<file path="config.mk">
export PLATFORM = ihp-sg13g2
export DESIGN_NAME = id_front
export DESIGN_NICKNAME = d
export VERILOG_FILES = /design/src/rtl/id_front.sv
export SDC_FILE = /design/constraint.sdc
export NUM_CORES = 2
export LEC_CHECK = 0
export ABC_AREA = 0
export ABC_CLOCK_PERIOD_IN_PS = 2600
export BUFFER_PORTS_ARGS = -buffer_cell sg13g2_buf_2
export CORE_UTILIZATION = 65
export CTS_CLUSTER_DIAMETER = 120
export CTS_CLUSTER_SIZE = 5
export DETAILED_ROUTE_END_ITERATION = 7
export GPL_TIMING_DRIVEN = 0
export PLACE_DENSITY = 0.87
export SYNTH_ARGS = -nofsm -noshare
export SYNTH_HDL_FRONTEND = slang
export SYNTH_SLANG_ARGS = --single-unit
</file>
<file path="constraint.sdc">
create_clock -name clk -period 2.6 [get_ports clk]
set_input_delay 0.52 -clock clk [delete_from_list [all_inputs] [get_ports clk]]
set_output_delay 0.52 -clock clk [all_outputs]
set_load 0.01 [all_outputs]
</file>
<file path="src/rtl/id_front.sv">
// Instruction-decode front end: IF/ID latch, 32x32 register file with WB bypass,
// load-use stall and ID-stage jump detection feeding the ID/EX register.
module id_front (
  input  logic        clk,
  input  logic        reset,
  input  logic [31:0] IF_PC4,
  input  logic [31:0] IF_Instr,
  input  logic        Flush,
  input  logic        EX_MemRd,
  input  logic [4:0]  EX_AddrC,
  input  logic        WB_RegWr,
  input  logic [4:0]  WB_AddrC,
  input  logic [31:0] WB_Data,
  output logic [31:0] ID_PC4,
  output logic [31:0] ID_Instr,
  output logic        ID_Valid,
  output logic [4:0]  Rs,
  output logic [4:0]  Rt,
  output logic [4:0]  Rd,
  output logic [31:0] DataBusA,
  output logic [31:0] DataBusB,
  output logic        Stall,
  output logic        JumpFlush
);

  localparam int DATA_W = 32;
  localparam int NREG   = 32;

  localparam logic [5:0] OP_RTYPE = 6'h00;
  localparam logic [5:0] OP_J     = 6'h02;
  localparam logic [5:0] OP_JAL   = 6'h03;
  localparam logic [5:0] FN_JR    = 6'h08;
  localparam logic [5:0] FN_JALR  = 6'h09;

  logic [DATA_W-1:0] rf_q [NREG];
  logic [DATA_W-1:0] pc4_q, pc4_d;
  logic [DATA_W-1:0] instr_q, instr_d;
  logic              valid_q, valid_d;

  logic              wb_we;
  logic [5:0]        opcode;
  logic [5:0]        funct;
  logic              is_jump;
  logic              load_use;

  assign wb_we = WB_RegWr && (WB_AddrC != 5'd0);

  // Read port with write-through: a same-cycle WB write to the index wins over
  // the array contents; $0 never bypasses and always reads zero.
  function automatic logic [DATA_W-1:0] read_port(
    input logic [4:0]        idx,
    input logic              we,
    input logic [4:0]        waddr,
    input logic [DATA_W-1:0] wdata,
    input logic [DATA_W-1:0] stored
  );
    logic [DATA_W-1:0] val;
    val = stored;
    if (idx == 5'd0)
      val = '0;
    else if (we && (waddr == idx))
      val = wdata;
    return val;
  endfunction

  always_ff @(posedge clk or negedge reset) begin
    if (!reset) begin
      for (int i = 0; i < NREG; i++)
        rf_q[i] <= '0;
    end else if (wb_we) begin
      rf_q[WB_AddrC] <= WB_Data;
    end
  end

  assign Rs     = instr_q[25:21];
  assign Rt     = instr_q[20:16];
  assign Rd     = instr_q[15:11];
  assign opcode = instr_q[31:26];
  assign funct  = instr_q[5:0];

  assign DataBusA = read_port(Rs, wb_we, WB_AddrC, WB_Data, rf_q[Rs]);
  assign DataBusB = read_port(Rt, wb_we, WB_AddrC, WB_Data, rf_q[Rt]);

  // A load in EX whose destination feeds either source of the ID instruction.
  assign load_use = valid_q && EX_MemRd && (EX_AddrC != 5'd0) &&
                    ((EX_AddrC == Rs) || (EX_AddrC == Rt));

  assign is_jump = (opcode == OP_J) || (opcode == OP_JAL) ||
                   ((opcode == OP_RTYPE) && ((funct == FN_JR) || (funct == FN_JALR)));

  assign Stall     = load_use;
  assign JumpFlush = valid_q && !load_use && is_jump;

  // Stall holds a JR/JALR until its operand is ready; Flush beats everything
  // because the stalled instruction is on the wrong path.
  always_comb begin
    pc4_d   = pc4_q;
    instr_d = instr_q;
    valid_d = valid_q;
    if (Flush) begin
      pc4_d   = '0;
      instr_d = '0;
      valid_d = 1'b0;
    end else if (load_use) begin
      pc4_d   = pc4_q;
      instr_d = instr_q;
      valid_d = valid_q;
    end else if (JumpFlush) begin
      pc4_d   = '0;
      instr_d = '0;
      valid_d = 1'b0;
    end else begin
      pc4_d   = IF_PC4;
      instr_d = IF_Instr;
      valid_d = 1'b1;
    end
  end

  always_ff @(posedge clk or negedge reset) begin
    if (!reset) begin
      pc4_q   <= '0;
      instr_q <= '0;
      valid_q <= 1'b0;
    end else begin
      pc4_q   <= pc4_d;
      instr_q <= instr_d;
      valid_q <= valid_d;
    end
  end

  assign ID_PC4   = pc4_q;
  assign ID_Instr = instr_q;
  assign ID_Valid = valid_q;

endmodule

</file>
After elaboration in Yosys (flattened, before gate mapping)
Index checks and enable logic that the tools add are counted.
{"block": "op_classes", "n_addsub": 0, "n_mul": 0, "div_mod_pow": 0, "magnitude_cmp": 4, "n_eq_ne": 9, "shifts": 0, "n_mux": 22, "n_bitwise": 3, "reduce_logical": 20}
{"op": "$bwmux W1024", "n": 1}
{"op": "$mux W32", "n": 15}
{"op": "$bmux W32 S5", "n": 2}
{"op": "$demux W32 S5", "n": 1}
{"op": "$eq A5 B5 Y1", "n": 4}
{"op": "$ge A6 B6 Y1 const B", "n": 3}
{"op": "$not A5 Y6", "n": 3}
{"op": "$eq A6 B2 Y1 const B", "n": 2}
{"op": "$eq A6 B4 Y1 const B", "n": 2}
{"op": "$logic_and A1 B1 Y1", "n": 10}
{"op": "$logic_not A5 Y1", "n": 2}
{"op": "$reduce_bool A5 Y1", "n": 2}
{"op": "$logic_not A6 Y1", "n": 1}
{"op": "$lt A6 B1 Y1 const B", "n": 1}
{"op": "$logic_or A1 B1 Y1", "n": 4}
{"op": "$mux W1", "n": 3}
{"op": "$ne A2 B2 Y1 const B", "n": 1}
{"op": "$logic_not A1 Y1", "n": 1}
{"block": "word_totals", "reg_bits": 1089, "latchBits": 0, "mem_bits_rw": 0, "romBits": 0, "inputBits": 111, "output_inout_bits": 146, "word_cells": 93, "mem_count": 0}

Logic depth before layout (Yosys ltp)
{"block": "depth", "ltp_word": 9, "depth_mapped": 10, "ltp_nobuf": 6}

Worst setup path after synthesis
No wires, ideal clock.
{"block": "synth_timing", "path_kind": "input-to-output", "startpoint": "input WB_AddrC[0]", "endpoint": "output DataBusA[1]", "arrival_time_ns": 1.418, "required_ns": 2.080, "setup_slack_ns": 0.662, "cell_stages": 10, "n_path_buf": 4, "cell_sequence": "buf_4 > xnor2_1 > and4_1 > buf_1 > and2_1 > buf_4 > or2_1 > buf_8 > a21oi_1 > a21o_1"}
{"block": "synth_via", "elab_chain_cells": 5, "word_cells_on_any_way": 6, "classes_between": "eq/ne: 1; mux: 2; reduce/logical: 3"}
{"item": "from (decl)", "line_no": "12", "rtl": "input logic [4:0] WB_AddrC,"}
{"item": "$reduce_bool A5 Y1", "line_no": "46", "rtl": "assign wb_we = WB_RegWr && (WB_AddrC != 5'd0);"}
{"item": "$logic_and A1 B1 Y1", "line_no": "46"}
{"item": "$logic_and A1 B1 Y1 *", "line_no": "61", "rtl": "else if (we && (waddr == idx))"}
{"item": "$mux W32 *", "line_no": "61"}
{"item": "$mux W32 *", "line_no": "59", "rtl": "if (idx == 5'd0)"}
{"item": "to (decl)", "line_no": "20", "rtl": "output logic [31:0] DataBusA,"}
Every way passes the cells marked *; elsewhere a longest branch is shown, timed or not.

Final worst setup path
{"block": "layout_timing", "startpoint": "register instr_q[19] (netlist: ID_Instr[19])", "endpoint": "output DataBusB[20]"}
{"block": "layout_via", "elab_chain_cells": 6, "word_cells_on_any_way": 9, "classes_between": "eq/ne: 1; mux: 5; bitwise: 1; reduce/logical: 2"}
{"item": "from (decl)", "line_no": "37", "rtl": "logic [DATA_W-1:0] instr_q, instr_d;"}
{"item": "from (signal assigned)", "line_no": "126", "rtl": "instr_q <= instr_d;"}
{"item": "$not A5 Y6 (not written as such)", "line_no": "82", "rtl": "assign DataBusB = read_port(Rt, wb_we, WB_AddrC, WB_Data, rf_q[Rt]);"}
{"item": "$bmux W32 S5", "line_no": "82"}
{"item": "$mux W32 (not written as such) (2 in series)", "line_no": "82"}
{"item": "$mux W32", "line_no": "61"}
{"item": "$mux W32 *", "line_no": "59"}
{"item": "to (decl)", "line_no": "21", "rtl": "output logic [31:0] DataBusB,"}
Every way passes the cells marked *; elsewhere a longest branch is shown, timed or not. The select of a mux whose other input is x is not followed.

==> impl_metrics.tcl <==
set metrics [dict create \
    io_pins 257 \
    ant_nets 0 \
    grt-ovfl-total 0 \
    tightest_slew_ns 0.631 \
    wl_per_cell_um 101 \
    drt_iter0_drc 17800 \
    core-area_um2 162000 \
    die-area_um2 193000 \
    post-place-ws_ns -2.15 \
    yosysSeqAreaShare 0.489 \
    arrival_ns 2.93 \
    synth_commonest_cells "1075 x mux2_1, 1057 x dfrbpq_1, 426 x mux4_1" \
    cp_max_fo 8 \
    syn-num-nets 4449 \
    cts_sinks 1057 \
    status "finished with violations" \
    layout.nets 5968 \
    holdWs_ns 0.221 \
    hp-class "in2reg" \
    holdBufCountCts 0 \
    critPathMaxStageDelay_ns 0.41 \
    crit_buf_inv 8 \
    cts_buffers 261 \
    cts.htree.levels 5 \
    grt_setup_unrepaired "true" \
    via_count 70000 \
    drv_cap 0 \
    synth.most_common_cell "mux2_1" \
    synthDistinctLibCells 38 \
    grt_start_max_net_pins 17 \
    cp_common_cell "buf_8" \
    drv_fanout 2 \
    power_per_cell_area_nw_per_um2 444 \
    crit_required_ns 2.08 \
    slew_viol_final 0 \
    endpoint_kind "output pin" \
    ys.warnings.count 1 \
    grt_pass1_vias 55400 \
    peakVddDrop_uv 8030 \
    cts-root-buf "buf_16" \
    antenna_found_initial 1 \
    drive_above_1_share 0.259 \
    die_w_um 439 \
    viasPerCell 11.9 \
    routabilityCongestion 0.747 \
    design_area_um2 142000 \
    fin_crit_sh 1.33 \
    netlist_top_cells_area "dfrbpq_1 49%, mux2_1 18%, mux4_1 15%" \
    max_freq_ghz 0.290 \
    synth_top_area_frac 0.489 \
    path_clk_slew_ns 0.02 \
    cts_tree "done" \
    drcViolationCount 95 \
    dp.final_hpwl_um 311000 \
    dieHeight_um 439 \
    clk_path_buf_depth 4 \
    track_usage 0.340 \
    routed_wl_um 592000 \
    slew_headroom 0.748 \
    crit_family "buffers and inverters" \
    setup-tns-final_ns -33.38 \
    row_count 106 \
    synthToLayoutAreaGrowth_pct 34.3 \
    finalClockSkew_ns 0.0529 \
    portBuffers 219 \
    violations "DRC, fanout limit, setup timing" \
    synth_flop_cell "dfrbpq_1" \
    synth_top_area_cell "dfrbpq_1" \
    ys_ff_latch 1057 \
    critical_path.cell_chain "buf_8 > buf_8 > buf_8 > buf_16 > buf_16 > buf_1 > mux4_1 > inv_1 > a22oi_1 > a221oi_1 > a21oi_2 > buf_2" \
    netlist_area_um2 106000 \
    fillers 2558 \
    start_util 0.656 \
    cp-start-kind "flip-flop" \
    setup_viol 65 \
    hold_viol_final 0 \
    placed_area_um2 112000 \
    first_pass_iters 8 \
    grt_pass1_wl_um 670000 \
    setup_ws_ns -0.845 \
    synth_cells 4338 \
    avgSynthCellArea_um2 24.4 \
    clk_latency_ns 0.50 \
    period_needed_ns 3.45 \
    cellLeakagePower_nw 3300 \
    worst-setup-path-type "reg2out" \
    num_tap_cells 0 \
    slowest_stage "a221oi_1" \
]
[metrics by stage]
stage,util,instances,power [W]
finish,0.881,5869,0.0632
global route,0.881,5868,0.0624
CTS,0.854,5691,0.0581
detailed placement,0.695,5153,0.0353
global placement,0.668,4557,0.0356
floorplan,-,4338,0.0319
[cell type report]
type / instances / area [µm²] / share of cell area
timing repair buffer: 1270 / 19900 / 0.140
multi-input combinational: 2658 / 47500 / 0.334
sequential: 1057 / 51800 / 0.364
antenna: 1 / 5.44 / 0.0000382
clock buffer: 274 / 12400 / 0.0872
buffer: 519 / 10100 / 0.0710
inverter: 90 / 541 / 0.00380
[layout by cell type (no fill, tap or decap), types with 9 or more instances in the layout]
master	netlist	layout
nor3_1	24	13
buf_4	163	143
inv_1	88	85
mux2_1	1075	1066
nor2b_2	5	35
nor3_2	3	14
dfrbpq_1	1057	1049
nor2b_1	62	32
nor4_2	5	28
or2_1	17	17
mux2_2	0	9
buf_8	91	209
nand2b_2	0	10
buf_16	9	586
mux4_1	426	426
buf_2	103	375
a221oi_1	76	76
nand4_1	21	21
a21oi_2	0	26
nor2_1	136	93
nand2_2	1	14
nor2_2	3	46
nand3_1	54	54
xor2_1	13	13
a21o_1	22	14
a21oi_1	41	15
nand2b_1	84	74
buf_1	167	750
and2_1	14	11
o21ai_1	244	244
a22oi_1	86	86
nand2_1	197	184
[power by group]
part	switching [W]	internal, W	total (W)
Combinational	0.00614	0.00536	0.0115
Sequential	0.00279	0.0260	0.0287
Clock	0.00765	0.0153	0.0229
Total	0.0166	0.0466	0.0632
[registers in the layout, summed over array words and instances, names as in the netlist]
| register | count |
|---|---|
| ID_Valid | 1 |
| rf_q | 992 |
| ID_PC4 | 32 |
| ID_Instr | 32 |
[worst paths after layout]
path | startpoint | cells past startpoint | slack [ns] | to
worst max-delay path | ID_Instr[19]$_DFFE_PN0P_ | 12 | -0.85 | DataBusB[20]
worst min-delay path | IF_PC4[17] | 3 | 0.22 | ID_PC4[17]$_DFFE_PN0P_
worst max register to register | ID_Instr[21]$_DFFE_PN0P_ | 12 | 0.02 | ID_Instr[7]$_DFFE_PN0P_
worst min register to register | ID_PC4[17]$_DFFE_PN0P_ | 2 | 0.29 | ID_PC4[17]$_DFFE_PN0P_
max in group asynchronous | reset | 7 | 0.18 | rf_q[976]$_DFFE_PN0P_
min in group asynchronous | reset | 4 | 1.22 | rf_q[69]$_DFFE_PN0P_
[logic make-up (layout without fill, tap and decap cells)]
family / count (synthesis) / after routing / share of synthesized area
muxes: 1501 / 1501 / 0.337
buffers and inverters: 623 / 2153 / 0.0713
xor gates and xnor gates: 19 / 19 / 0.00260
and+or+nand+nor: 669 / 669 / 0.0542
other: 0 / 1 / 0
DFF: 1057 / 1057 / 0.489
AOI/OAI and AO/OA: 469 / 469 / 0.0462
[what timing repair did]
item | in CTS | in global routing
setup buffers | 271 | 196
pin swaps | 180 | 190
resized for setup | 1168 | 300
endpoints found under the hold margin | 0 | 0
setup endpoints to repair | 71 | 64
[routing by layer]
layer,GRT usage,vias up,wire (µm)
Metal5,0.0625,-,52800
Metal4,0.259,5526,170000
Metal3,0.446,12400,192000
Metal2,0.628,31600,178000
Metal1,-,20500,-
[worst register-to-register path, stage by stage, from the launching register on]
cell      delay [ns]
dfrbpq_2        0.22
buf_8           0.12
buf_1           0.10
xor2_1          0.14
nor3_2          0.17
a22oi_1         0.20
nor3_2          0.17
or3_2           0.16
buf_16          0.08
buf_1           0.43
buf_16          0.21
buf_1           0.25
o21ai_1         0.19
Note: power is estimated with default switching activity, not from simulation.
